File: src/rtl/mem_access_unit_if.sv
// Request/response bus between the pipeline MEM stage (master) and the
// memory access unit (slave).
interface mem_access_unit_if #(
  parameter int unsigned ADDR_BITS = 12
);
  logic                 req_valid;
  logic                 req_ready;
  logic                 req_write;
  logic [1:0]           req_size;
  logic                 req_signed;
  logic [ADDR_BITS-1:0] req_addr;
  logic [31:0]          req_wdata;
  logic                 resp_valid;
  logic [31:0]          resp_rdata;
  logic                 resp_error;

  modport master (
    output req_valid, req_write, req_size, req_signed, req_addr, req_wdata,
    input  req_ready, resp_valid, resp_rdata, resp_error
  );

  modport slave (
    input  req_valid, req_write, req_size, req_signed, req_addr, req_wdata,
    output req_ready, resp_valid, resp_rdata, resp_error
  );
endinterface

File: src/rtl/mem_access_unit.sv
// Converts byte-addressed MEM-stage loads/stores into word-addressed data-RAM
// transactions, sequencing the RAM's one-cycle registered read latency.
module mem_access_unit #(
  parameter int unsigned ADDR_BITS = 12
) (
  input  logic                  clk,
  input  logic                  rst,
  mem_access_unit_if.slave      bus,
  output logic                  ram_rw,
  output logic                  ram_extend_type,
  output logic [3:0]            ram_sel,
  output logic [ADDR_BITS-3:0]  ram_addr,
  output logic [31:0]           ram_data_in,
  input  logic [31:0]           ram_data_out
);

  localparam int unsigned WORD_ADDR_BITS = ADDR_BITS - 2;

  typedef enum logic [1:0] {
    IDLE  = 2'd0,
    ISSUE = 2'd1,
    READ  = 2'd2,
    RESP  = 2'd3
  } state_t;

  state_t state;
  logic   write_q;

  logic        err_c;
  logic [3:0]  sel_c;
  logic [31:0] wdata_c;
  logic        accept_c;

  assign accept_c = bus.req_valid && bus.req_ready;

  // Decode alignment error, lane mask and lane-replicated store data.
  always_comb begin
    err_c   = 1'b0;
    sel_c   = 4'b0000;
    wdata_c = bus.req_wdata;
    case (bus.req_size)
      2'b00: begin
        sel_c   = 4'b0001 << bus.req_addr[1:0];
        wdata_c = {4{bus.req_wdata[7:0]}};
      end
      2'b01: begin
        err_c   = bus.req_addr[0];
        sel_c   = bus.req_addr[1] ? 4'b1100 : 4'b0011;
        wdata_c = {2{bus.req_wdata[15:0]}};
      end
      2'b10: begin
        err_c = (bus.req_addr[1:0] != 2'b00);
        sel_c = 4'b1111;
      end
      default: begin
        err_c = 1'b1;
      end
    endcase
  end

  // RAM strobes are only non-zero for the single ISSUE cycle.
  always_ff @(posedge clk or negedge rst) begin
    if (!rst) begin
      state           <= IDLE;
      write_q         <= 1'b0;
      bus.req_ready   <= 1'b0;
      bus.resp_valid  <= 1'b0;
      bus.resp_rdata  <= 32'd0;
      bus.resp_error  <= 1'b0;
      ram_rw          <= 1'b0;
      ram_extend_type <= 1'b0;
      ram_sel         <= 4'b0000;
      ram_addr        <= WORD_ADDR_BITS'(0);
      ram_data_in     <= 32'd0;
    end else begin
      case (state)
        IDLE: begin
          if (accept_c) begin
            bus.req_ready <= 1'b0;
            write_q       <= bus.req_write;
            bus.resp_rdata <= 32'd0;
            if (err_c) begin
              state          <= RESP;
              bus.resp_valid <= 1'b1;
              bus.resp_error <= 1'b1;
            end else begin
              state           <= ISSUE;
              bus.resp_error  <= 1'b0;
              ram_sel         <= sel_c;
              ram_addr        <= bus.req_addr[ADDR_BITS-1:2];
              ram_rw          <= bus.req_write;
              ram_data_in     <= bus.req_write ? wdata_c : 32'd0;
              ram_extend_type <= !bus.req_write && bus.req_signed;
            end
          end else begin
            bus.req_ready <= 1'b1;
          end
        end
        ISSUE: begin
          ram_sel         <= 4'b0000;
          ram_rw          <= 1'b0;
          ram_extend_type <= 1'b0;
          ram_data_in     <= 32'd0;
          if (write_q) begin
            state          <= RESP;
            bus.resp_valid <= 1'b1;
          end else begin
            state <= READ;
          end
        end
        READ: begin
          // RAM output is only valid during this cycle; sel=0 zeroes it after.
          bus.resp_rdata <= ram_data_out;
          bus.resp_valid <= 1'b1;
          state          <= RESP;
        end
        RESP: begin
          bus.resp_valid <= 1'b0;
          bus.req_ready  <= 1'b1;
          state          <= IDLE;
        end
        default: begin
          state <= IDLE;
        end
      endcase
    end
  end

endmodule
File: src/flat_wrapper.sv
// flat-port wrapper written by rule: the top's interface ports become plain ports
module mem_access_unit_flat 
#(
  parameter int unsigned ADDR_BITS = 12
)
  (clk, rst, ram_rw, ram_extend_type, ram_sel, ram_addr, ram_data_in, ram_data_out, bus_req_valid, bus_req_write, bus_req_size, bus_req_signed, bus_req_addr, bus_req_wdata, bus_req_ready, bus_resp_valid, bus_resp_rdata, bus_resp_error);
  mem_access_unit_if #(.ADDR_BITS(ADDR_BITS)) bus_i ();
  input  logic clk;
  input  logic rst;
  output logic ram_rw;
  output logic ram_extend_type;
  output logic [3:0] ram_sel;
  output logic [ADDR_BITS-3:0] ram_addr;
  output logic [31:0] ram_data_in;
  input  logic [31:0] ram_data_out;
  input wire logic [$bits(bus_i.req_valid)-1:0] bus_req_valid;
  input wire logic [$bits(bus_i.req_write)-1:0] bus_req_write;
  input wire logic [$bits(bus_i.req_size)-1:0] bus_req_size;
  input wire logic [$bits(bus_i.req_signed)-1:0] bus_req_signed;
  input wire logic [$bits(bus_i.req_addr)-1:0] bus_req_addr;
  input wire logic [$bits(bus_i.req_wdata)-1:0] bus_req_wdata;
  output wire logic [$bits(bus_i.req_ready)-1:0] bus_req_ready;
  output wire logic [$bits(bus_i.resp_valid)-1:0] bus_resp_valid;
  output wire logic [$bits(bus_i.resp_rdata)-1:0] bus_resp_rdata;
  output wire logic [$bits(bus_i.resp_error)-1:0] bus_resp_error;
  assign bus_i.req_valid = bus_req_valid;
  assign bus_i.req_write = bus_req_write;
  assign bus_i.req_size = bus_req_size;
  assign bus_i.req_signed = bus_req_signed;
  assign bus_i.req_addr = bus_req_addr;
  assign bus_i.req_wdata = bus_req_wdata;
  assign bus_req_ready = bus_i.req_ready;
  assign bus_resp_valid = bus_i.resp_valid;
  assign bus_resp_rdata = bus_i.resp_rdata;
  assign bus_resp_error = bus_i.resp_error;
  mem_access_unit #(.ADDR_BITS(ADDR_BITS)) u_core (.clk(clk), .rst(rst), .bus(bus_i), .ram_rw(ram_rw), .ram_extend_type(ram_extend_type), .ram_sel(ram_sel), .ram_addr(ram_addr), .ram_data_in(ram_data_in), .ram_data_out(ram_data_out));
endmodule
File: config.mk
export PLATFORM = ihp-sg13g2
export DESIGN_NAME = mem_access_unit_flat
export DESIGN_NICKNAME = d
export VERILOG_FILES = /design/src/rtl/mem_access_unit_if.sv /design/src/rtl/mem_access_unit.sv /design/src/flat_wrapper.sv
export SDC_FILE = /design/constraint.sdc
export NUM_CORES = 1
export LEC_CHECK = 0
export BUFFER_PORTS_ARGS = -buffer_cell sg13g2_buf_4
export CORE_ASPECT_RATIO = 1.5
export CORE_UTILIZATION = 40
export DETAILED_ROUTE_END_ITERATION = 12
export HOLD_SLACK_MARGIN = 0.08
export MAX_ROUTING_LAYER = Metal4
export PLACE_DENSITY_LB_ADDON = 0.2
export SYNTH_ARGS = -nofsm -noshare
export SYNTH_HDL_FRONTEND = slang
export SYNTH_SLANG_ARGS = --single-unit
File: constraint.sdc
create_clock -name clk -period 0.95 [get_ports clk]
set_clock_uncertainty 0.05 [all_clocks]
set_input_delay 0.095 -clock clk [delete_from_list [all_inputs] [get_ports clk]]
set_output_delay 0.095 -clock clk [all_outputs]
set_load 0.01 [all_outputs]
Yosys cells after proc, flatten, opt, wreduce, memory -nomap -nowiden
Cells that the tools add are included.

Bits in registers: 86. Latch bits: 0. RAM bits: 0. ROM bits: 0. Bits of input ports: 83. Output and inout port bits: 83. Word-level logic and storage cells: 66. Memories: 0.

Add/sub/neg operators: 0. Multiply operators: 0. Divide/modulo/power cells: 0. Magnitude comparators: 0. Equal/unequal tests: 9. Shift-type cells: 1. Multiplexer cells: 30. Bitwise operators: 1. Reductions and logical operators: 14.

Operators with widths (number): case mux 32 bit (2 select lines) (3); two-way mux 32 bit (4); two-way mux 4 bit (3); case mux 4 bit (3 select lines) (1); two-way mux 1 bit (10); AND reduction 3 bit (3); case mux 2 bit (4 select lines) (1); case mux 4 bit (2 select lines) (1); nonzero test 2 bit (4); equality test 2 bit (second input constant) (3); != test 2 x 1 -> 1 bit (second input constant) (3); case mux 1 bit (2 select lines) (3); equality test 2 x 1 -> 1 bit (second input constant) (2); logical NOT 2 bit (2); two-way mux 2 bit (2); case mux 1 bit (4 select lines) (1); AND reduction 2 bit (2); left shift 1 x 2 -> 4 bit (first input constant) (1); case mux 1 bit (3 select lines) (1); logical AND 1 bit (2); != test 2 bit (second input constant) (1); logical NOT 1 bit (1); inverter 1 bit (1).

Longest topological paths before layout
Gate-level depths: netlist of the first run.

Word-level depth: 6. Depth in mapped cells: 7. Gate-level depth less buffers: 4.

Worst setup path before layout of the first run
OpenSTA, ideal clock, no wires.

Path kind: register -> register. Start point: register, netlist name u_core.bus.req_ready. End point: register u_core.ram_addr[0]. Setup time: 0.122 ns. Arrival: 0.808 ns. Required time: 0.778 ns. Path slack: -0.030 ns. Stages on the path, launching flop included: 6. Path buffers: 1. Period minus slack after synthesis: 0.980 ns. Path through: dfrbpq_1 > nand2_1 > nand2b_1 > nor2_1 > buf_4 > mux2_1.

Word-level cells in the longest chain between the ends: 2.

Ends and longest elaborated chain: logical AND 1 bit (RTL line mem_access_unit.sv:34) `assign accept_c = bus.req_valid && bus.req_ready;`; AND reduction 3 bit (no line); end signal: assignment (RTL line mem_access_unit.sv:90) `ram_addr <= bus.req_addr[ADDR_BITS-1:2];`; end: declaration (RTL line mem_access_unit.sv:12) `output logic [ADDR_BITS-3:0] ram_addr,`.

Every way passes these cells. A chain may end at the register's enable or synchronous reset.

Final worst setup path of the first run
Start point: register u_core.state[1]. End point: register u_core.ram_data_in[6].

Word-level cells in the longest chain between the ends: 3. Elaborated cells between the ends (all ways): 7. Those cells by class: eq/ne (3); mux (1); reduce/logical (3).

Ends and longest elaborated chain: start: declaration (RTL line mem_access_unit.sv:26) `state_t state;`; start signal: assignment (RTL line mem_access_unit.sv:64) `state <= IDLE;`; start signal: assignment (RTL line mem_access_unit.sv:83) `state <= RESP;`; start signal: assignment (RTL line mem_access_unit.sv:87) `state <= ISSUE;`; logical NOT 2 bit or equality test 2 x 1 -> 1 bit (tied branches) (RTL line mem_access_unit.sv:76) `case (state)`; != test 2 bit (no line) (tied with other cells); AND reduction 3 bit (no line); end signal: assignment (RTL line mem_access_unit.sv:92) `ram_data_in <= bus.req_write ? wdata_c : 32'd0;`; end: declaration (RTL line mem_access_unit.sv:13) `output logic [31:0] ram_data_in,`.

Several ways; a longest one is shown, not always the timed one.

==> results.cfg, run 1 <==
[yosys]
synthMuxAreaShare_pct = 11.3
synthSimpleGateAreaFrac_pct = 14.4
synth_compound_area_share_pct = 8.79
synth.distinct_cells = 20
syn_area_um2 = 7070
synth_common_cells = 86 x dfrbpq_1, 62 x nand3_1, 44 x mux2_1, 37 x nand2_1, 36 x inv_1
synth-xor-area-share_pct = 0
ys_seq_area_share_pct = 59.6
ys_ff_latch = 86
synth_comb_area_leader = simple AND/OR/NAND/NOR gates
yosysWarningCount = 1
yosysTopAreaCell = dfrbpq_1
syn_inst = 372
synth.most_common_cell = dfrbpq_1
synth_top_area_share_pct = 59.6
synth_nets = 455
netlist_top_cells_area = dfrbpq_1 60%, mux2_1 11%, nand3_1 8.0%
synth_ff_type = dfrbpq_1
avgSynthCellArea_um2 = 19.0

[die]
die_width_um = 144
num_rows = 42
die_h_um = 198
nWellTaps = 0
core_um2 = 17100
die_area_um2 = 28400
ios = 166
initial_core_util_pct = 41.2

[worst_setup_path]
critPathSlowestCell = dfrbpq_2
ff2ff_setup_slack_ps = -90
slowest_delay_ps = 200
cp-end-kind = flip-flop
path_cells = nand3b_1 > a21oi_2 > buf_2 > nand3_1 > a21oi_1
cp_max_fo = 6
crit_arrival_ps = 1170
startpoint_type = flip-flop
path_buf_inv = 1
crit_type = flip-flop to flip-flop
cp.required_ps = 1070
crit_family = simple AND/OR/NAND/NOR gates

[sta]
fanout_violations = 1
final_hold_viol_count = 0
fmax_mhz = 957
slew_violations = 0
tns_ps = -3000
hold_ws_ps = 56.8
setup_ws_ps = -94.6
slew_headroom_pct = 91.1
period_share_pct = 110
setup_viol = 77
grt_setup_unrepaired = true
period_needed_ps = 1040
tightest_slew_ps = 222

[drt]
ant_nets = 0
wl_metal4_um = 549
metal3_length_mm = 7.93
drt_iter0_drc = 182
viasPerCell = 5.45
drc_errors = 0
wirelength_mm = 20.2
wl_per_cell_um = 28.0
drt-pass1-iter-count = 4
drt-metal2-wl_mm = 11.7
num_vias = 3927

[run_status]
violations = fanout limit, setup timing
outcome = finished, violations left

[placed_design]
dp_slack_ps = -109
dpl.hpwl_mm = 14.7
routabilityCongestion = 0.730
placed_cell_area_um2 = 10200
numPortBuffers = 165

[clocking]
cts_buffer_depth = 2
htree_num_levels = 4
cts_tree = built
cts_inserted_buffers = 17
clock_latency_ps = 300
clock_sinks = 86
cts-root-buf = buf_8
clkSlewWorstSetupHoldPaths_ps = 30

[layout]
nNetsFinal = 796
fillers = 691
antennaDiodeCount = 0
fin_area_um2 = 12700
drive_gt1_share_pct = 34.0
area_growth_pct = 79.2

[global_route]
grt_pass1_vias = 4078
grt_usage_pct = 13.2
grt_pass1_wl_mm = 30.1
antenna_found_initial = 0
gr-total-overflow = 0
grt_start_max_net_pins = 17

[hold_path]
hold_path_class = input pin to flip-flop

[power]
power.static_leakage_uw = 0.431
ir_drop_uv = 16500
power_density_nw_per_um2 = 1290

[flow_run]
drv_cap = 0
==> report_power, final <==
part	internal [uW]	switching [uW]	total [uW]
clock	2550	1110	3660
combinational	3070	2170	5240
sequential	6890	585	7480
==> layout by cell type, fill, tap and decap left out, drive strengths merged <==
cell type,Yosys,final
nor2b,1,1
nand3b,2,2
a21oi,14,14
nand3,62,62
buf,27,286
o21ai,9,9
or3,1,1
nand2b,5,5
nand2,37,37
nor3,1,1
nor2,7,7
a22oi,34,34
dlygate4sd3,0,80
mux2,44,44
a21o,3,3
dfrbpq,86,86
and2,3,3
inv,36,46
==> per-layer routing <==
layer	vias up	global-route usage, %	share of wire (%)
Metal5	-	-	0
Metal4	0	0.347	2.7
Metal3	76	12.9	39
Metal2	1798	26.4	58
Metal1	2053	-	-
==> final timing paths <==
path,startpoint,end,cells past startpoint
max,u_core.state[1],u_core.ram_data_in[6],5
min,bus_req_valid,u_core.bus.req_ready,4
max reg2reg,u_core.state[1],u_core.ram_data_in[6],5
min reg2reg,u_core.ram_data_in[12],u_core.ram_data_in[12],2
max in group asynchronous,rst,u_core.ram_data_in[3],4
min in group asynchronous,rst,u_core.ram_data_in[29],2
==> registers in the layout (all words and copies together), names as in the netlist, 2 cells and up <==
name / count
u_core.bus.resp_rdata: 32
u_core.ram_data_in: 32
u_core.state: 2
u_core.ram_sel: 4
u_core.ram_addr: 10
==> stage by stage <==
stage | util (%) | cells | total power, uW
floorplan | - | 372 | 9090
global placement | 59.4 | 597 | 11900
detailed placement | 59.4 | 597 | 12000
CTS | 72.8 | 715 | 16300
global route | 73.8 | 721 | 17100
finish | 73.8 | 721 | 16400
==> cells by family after synthesis <==
family / Yosys count
and+or+nand+nor: 119
AOI/OAI and AO/OA: 60
DFF: 86
muxes: 44
buffers and inverters: 63
==> timing repair <==
| action | CTS | global route |
|---|---|---|
| hold endpoints to repair | 86 | 6 |
| setup buffers | 15 | 7 |
| hold buffers | 78 | 2 |
| gates resized for setup | 18 | 20 |
| endpoints found under the setup margin | 76 | 82 |
| pin swaps | 12 | 32 |
==> area by class of cell <==
type                    instances  area (um^2)  area share [%]
multi-input cells             223         2470            19.5
flip-flops and latches         86         4220            33.3
clock inverters                10         54.4           0.430
repair buffers                349         4970            39.3
clock buffers                  17          749            5.92
inverters                      36          198            1.56
==> worst register-to-register path, delay by kind of cell (launching register included) <==
kind / cells / stage delay, ps
compound gates: 2 / 250
buf+inv: 1 / 160
flops: 1 / 200
simple gates: 2 / 260
Power figures use the tool's default switching activity.
==> run 2, diff against run 1 <==
==> constraint.sdc (replaced) <==
create_clock -name clk -period 0.95 [get_ports clk]
set_clock_uncertainty 0.05 [all_clocks]
set_input_delay 0.19 -clock clk [delete_from_list [all_inputs] [get_ports clk]]
set_output_delay 0.19 -clock clk [all_outputs]
set_load 0.01 [all_outputs]
==> run 2 against run 1 <==
Against the previous run: the run still ends with fanout limit, setup timing unresolved; register-to-register slack about the same; sequential cell count unchanged; cell area decreased by 2.3%; total power increased by 1.0%; utilization decreased by 1.7 points; sequential power about the same; first-iteration DRC count increased by 41%; largest power group unchanged.
==> results.cfg, run 2 (synthesis results as in run 1) <==
[run_status]
outcome = finished, violations left
violations = fanout limit, setup timing

[drt]
wl_per_cell_um = 29.7
ant_nets = 0
num_vias = 3841
viasPerCell = 5.57
drt_iter0_drc = 257
wirelength_mm = 20.5
drt-pass1-iter-count = 4
drc_errors = 0

[sta]
period_share_pct = 111
period_needed_ps = 1050
grt_setup_unrepaired = true
slew_violations = 0
setup_viol = 78
final_hold_viol_count = 0
slew_headroom_pct = 90.8
fmax_mhz = 951
setup_ws_ps = -102
fanout_violations = 1
tightest_slew_ps = 231
hold_ws_ps = 112

[global_route]
grt_pass1_vias = 4061
top_usage_layer = Metal2
grt_start_max_net_pins = 17
use_metal2_pct = 26.9
antenna_found_initial = 0
gr-total-overflow = 0
use_metal4_pct = 0.0315
grt_usage_pct = 13.5
metal3_usage_pct = 13.5
grt_pass1_wl_mm = 30.4

[die]
core_um2 = 17100
die_h_um = 198
ios = 166
die_area_um2 = 28400
die_width_um = 144
nWellTaps = 0
num_rows = 42
initial_core_util_pct = 41.2

[layout]
reg.largest.list = u_core.bus.resp_rdata x32, u_core.ram_data_in x32, u_core.ram_addr x10
multi_input_area_um2 = 2470
seq_area_um2 = 4220
area_growth_pct = 75.0
antennaDiodeCount = 0
fillers = 699
layout_common_cells = 170 x buf_4, 84 x dfrbpq_1, 62 x nand3_1, 53 x dlygate4sd3_1
final_common_cell = buf_4
drive_gt1_share_pct = 36.7
nNetsFinal = 765

[clocking]
cts-root-buf = buf_8
htree_num_levels = 4
clock_latency_ps = 290
cts_buffer_depth = 2
clock_sinks = 86
clkSlewWorstSetupHoldPaths_ps = 30
cts_tree = built
cts_inserted_buffers = 17

[worst_setup_path]
cp-end-kind = flip-flop
crit_type = flip-flop to flip-flop
startpoint_type = flip-flop
crit_arrival_ps = 1180
cp.required_ps = 1070
cp_max_fo = 5

[placed_design]
routabilityCongestion = 0.681
dpl.hpwl_mm = 15.0
numPortBuffers = 165

[power]
power_density_nw_per_um2 = 1340
total_power_uw = 16500
ir_drop_uv = 17000
power.static_leakage_uw = 0.446

[flow_run]
drv_cap = 0

[hold_path]
hold_path_class = input pin to flip-flop
## run 2: cell count changes in the layout (fill, tap and decap cells not counted), sizes merged
cell	change
dlygate4sd3	-27
buf	-4
## run 2: metrics by stage
stage,setup WS [ps],std cells,setup TNS [ps],utilization [%],area [um^2]
3_5_place_dp,-200,597,-9410,59.4,10200
3_3_place_gp,-177,597,-7920,59.4,10200
2_1_floorplan,-17.4,372,-434,-,7090
5_1_grt,-147,690,-8050,72.1,12400
4_1_cts,-62.9,689,-1990,70.9,12200
6_report,-102,690,-4480,72.1,12400
## run 2: per-layer routing
| layer | share of wire [%] | routed length, um |
|---|---|---|
| Metal2 | 57 | 11600 |
| Metal3 | 40 | 8130 |
| Metal4 | 3.6 | 742 |
| Metal5 | 0 | 0 |
## run 2: power by group
group | internal (uW) | switching (uW)
Clock | 2550 | 1150
Combinational | 3150 | 2230
Sequential | 6890 | 572
Total | 12600 | 3950
## run 2: final timing paths
check | end | start | slack, ps | cells after the start
worst min register to register | u_core.ram_data_in[5] | u_core.ram_data_in[5] | 250 | 2
worst max register to register | u_core.ram_data_in[22] | u_core.state[1] | -100 | 6
worst min-delay path | u_core.bus.resp_valid | bus_req_valid | 110 | 4
worst max-delay path | u_core.ram_data_in[22] | u_core.state[1] | -100 | 6
min in group asynchronous | u_core.ram_data_in[7] | rst | 450 | 2
max in group asynchronous | u_core.bus.resp_rdata[18] | rst | 70 | 4
## run 2: critical path: stages (launching register included)
cell,delay (ps)
dfrbpq_2,190
nand3b_1,170
a21o_2,220
buf_8,110
buf_8,80
nand3_1,50
nand2_1,50
## run 2: area by class of cell
cell class,instances,area share [%]
repair buffers,318,37.8
flip-flops and latches,86,34.1
multi-input cells,223,20.0
clock buffers,17,6.06
inverters,36,1.63
clock inverters,10,0.440
## run 2: repair_timing
action / in CTS / in global routing
hold endpoints to repair: 53 / 0
gates resized for setup: 31 / 24
setup endpoints to repair: 78 / 84
setup buffers: 13 / 5
hold buffers: 53 / 0
pin swaps: 71 / 14
==> run 3, diff against run 2 <==
--- a/config.mk
+++ b/config.mk
@@ -15,3 +15,4 @@
 export SYNTH_ARGS = -nofsm -noshare
 export SYNTH_HDL_FRONTEND = slang
 export SYNTH_SLANG_ARGS = --single-unit
+export TNS_END_PERCENT = 1
==> run 3 against run 2 <==
Against the previous run: the run still ends with fanout limit, setup timing unresolved; critical path type unchanged; largest cell class unchanged; critical path depth is 1 lower; sequential share of layout area rose by 0.86 points; non-clock buffer count is 8 lower.
==> results.cfg, run 3 (synthesis results as in run 1) <==
[run_status]
outcome = finished, violations left
violations = fanout limit, setup timing

[global_route]
gr-total-overflow = 0
grt_usage_pct = 13.0
use_metal2_pct = 25.6
grt_start_max_net_pins = 17
grt_pass1_vias = 4087
metal3_usage_pct = 13.4
top_usage_layer = Metal2
antenna_found_initial = 0
grt_pass1_wl_mm = 29.6
use_metal4_pct = 0

[sta]
final_hold_viol_count = 0
slew_violations = 0
setup_ws_ps = -113
fmax_mhz = 941
grt_setup_unrepaired = true
period_share_pct = 112
fanout_violations = 1
slew_headroom_pct = 91.1
setup_viol = 46
tightest_slew_ps = 222
hold_ws_ps = 106
period_needed_ps = 1060

[worst_setup_path]
cp.required_ps = 1070
crit_type = flip-flop to flip-flop
path_cells = nand3b_1 > a21oi_2 > buf_2 > nand3_1 > a21oi_1
critPathSlowestCell = dfrbpq_2
cp_max_fo = 5
startpoint_type = flip-flop
cp-end-kind = flip-flop
crit_arrival_ps = 1180
slowest_delay_ps = 190

[clocking]
htree_num_levels = 4
cts_tree = built
clkSlewWorstSetupHoldPaths_ps = 30
clock_latency_ps = 290
clock_sinks = 86
cts_inserted_buffers = 17
cts-root-buf = buf_8
cts_buffer_depth = 2

[drt]
drt_iter0_drc = 222
ant_nets = 0
drt-pass1-iter-count = 4
wl_per_cell_um = 28.8
drc_errors = 0
viasPerCell = 5.59
wirelength_mm = 19.7
num_vias = 3815

[power]
total_power_uw = 16100
ir_drop_uv = 20100
power.static_leakage_uw = 0.456
power_density_nw_per_um2 = 1340

[layout]
final_common_cell = buf_4
layout_common_cells = 170 x buf_4, 84 x dfrbpq_1, 62 x nand3_1, 52 x dlygate4sd3_1, 46 x inv_1
fillers = 736
nNetsFinal = 757
fin_area_um2 = 12100
area_growth_pct = 70.7
final_core_utilization_pct = 70.3
multi_input_area_um2 = 2450
seq_area_um2 = 4220
drive_gt1_share_pct = 35.0
antennaDiodeCount = 0
reg.largest.list = u_core.bus.resp_rdata x32, u_core.ram_data_in x32, u_core.ram_addr x10

[placed_design]
placed_cell_area_um2 = 10300
dp_slack_ps = -213
dpl.hpwl_mm = 15.2
numPortBuffers = 165
routabilityCongestion = 0.700

[die]
nWellTaps = 0
ios = 166
die_width_um = 144
core_um2 = 17100
die_h_um = 198
initial_core_util_pct = 41.2
num_rows = 42
die_area_um2 = 28400

[flow_run]
drv_cap = 0

[hold_path]
hold_path_class = input pin to flip-flop
## run 3: cell types whose count changed in the layout (fill, tap and decap cells not counted), sizes merged
cell	change
dlygate4sd3	-1
buf	-7
## run 3: routing by layer
layer | vias to the layer above | wire (um) | share of wire (%)
Metal5 | - | 0 | 0
Metal4 | 0 | 327 | 1.7
Metal3 | 55 | 7930 | 40
Metal2 | 1782 | 11400 | 58
Metal1 | 1978 | - | -
## run 3: worst paths after layout
check                                start                   endpoint  depth (start not counted)  slack (ps)
setup / recovery           u_core.state[1]      u_core.ram_data_in[2]                          5        -110
hold / removal               bus_req_valid      u_core.bus.resp_valid                          4         110
setup reg to reg           u_core.state[1]      u_core.ram_data_in[2]                          5        -110
hold reg to reg              u_core.ram_rw              u_core.ram_rw                          2         240
max in group asynchronous              rst     u_core.ram_data_in[31]                          2         460
min in group asynchronous              rst  u_core.bus.resp_rdata[31]                          2         190
## run 3: worst max-delay path, delay by kind of cell (launching register included)
family	cells	cell delay [ps]
AND/OR/NAND/NOR	2	300
flip-flops	1	190
AO/OA/AOI/OAI	2	260
buffers and inverters	1	140
## run 3: power breakdown
| part | switching, uW | total, uW | internal, uW |
|---|---|---|---|
| registers | 565 | 7460 | 6890 |
| logic | 2110 | 4990 | 2880 |
| clock network | 1140 | 3690 | 2550 |
## run 3: metrics by stage
| step | setup TNS (ps) | cells |
|---|---|---|
| 2_1_floorplan | -257 | 372 |
| 3_3_place_gp | -7460 | 599 |
| 3_5_place_dp | -8220 | 599 |
| 4_1_cts | -3140 | 681 |
| 5_1_grt | -7590 | 682 |
| 6_report | -3340 | 682 |
## run 3: cell type report
class	count	share of cell area, %
clock buffers	17	6.21
clock inverters	10	0.451
inverters	36	1.62
multi-input cells	223	20.3
flip-flops and latches	86	35.0
repair buffers	310	36.5
## run 3: timing repair
item                                    CTS  global route
endpoints found under the setup margin   55            80
endpoints found under the hold margin    52             0
pin swaps                                17             3
resized for setup                         7             9
hold buffers                             52             0
setup buffers                             3             1
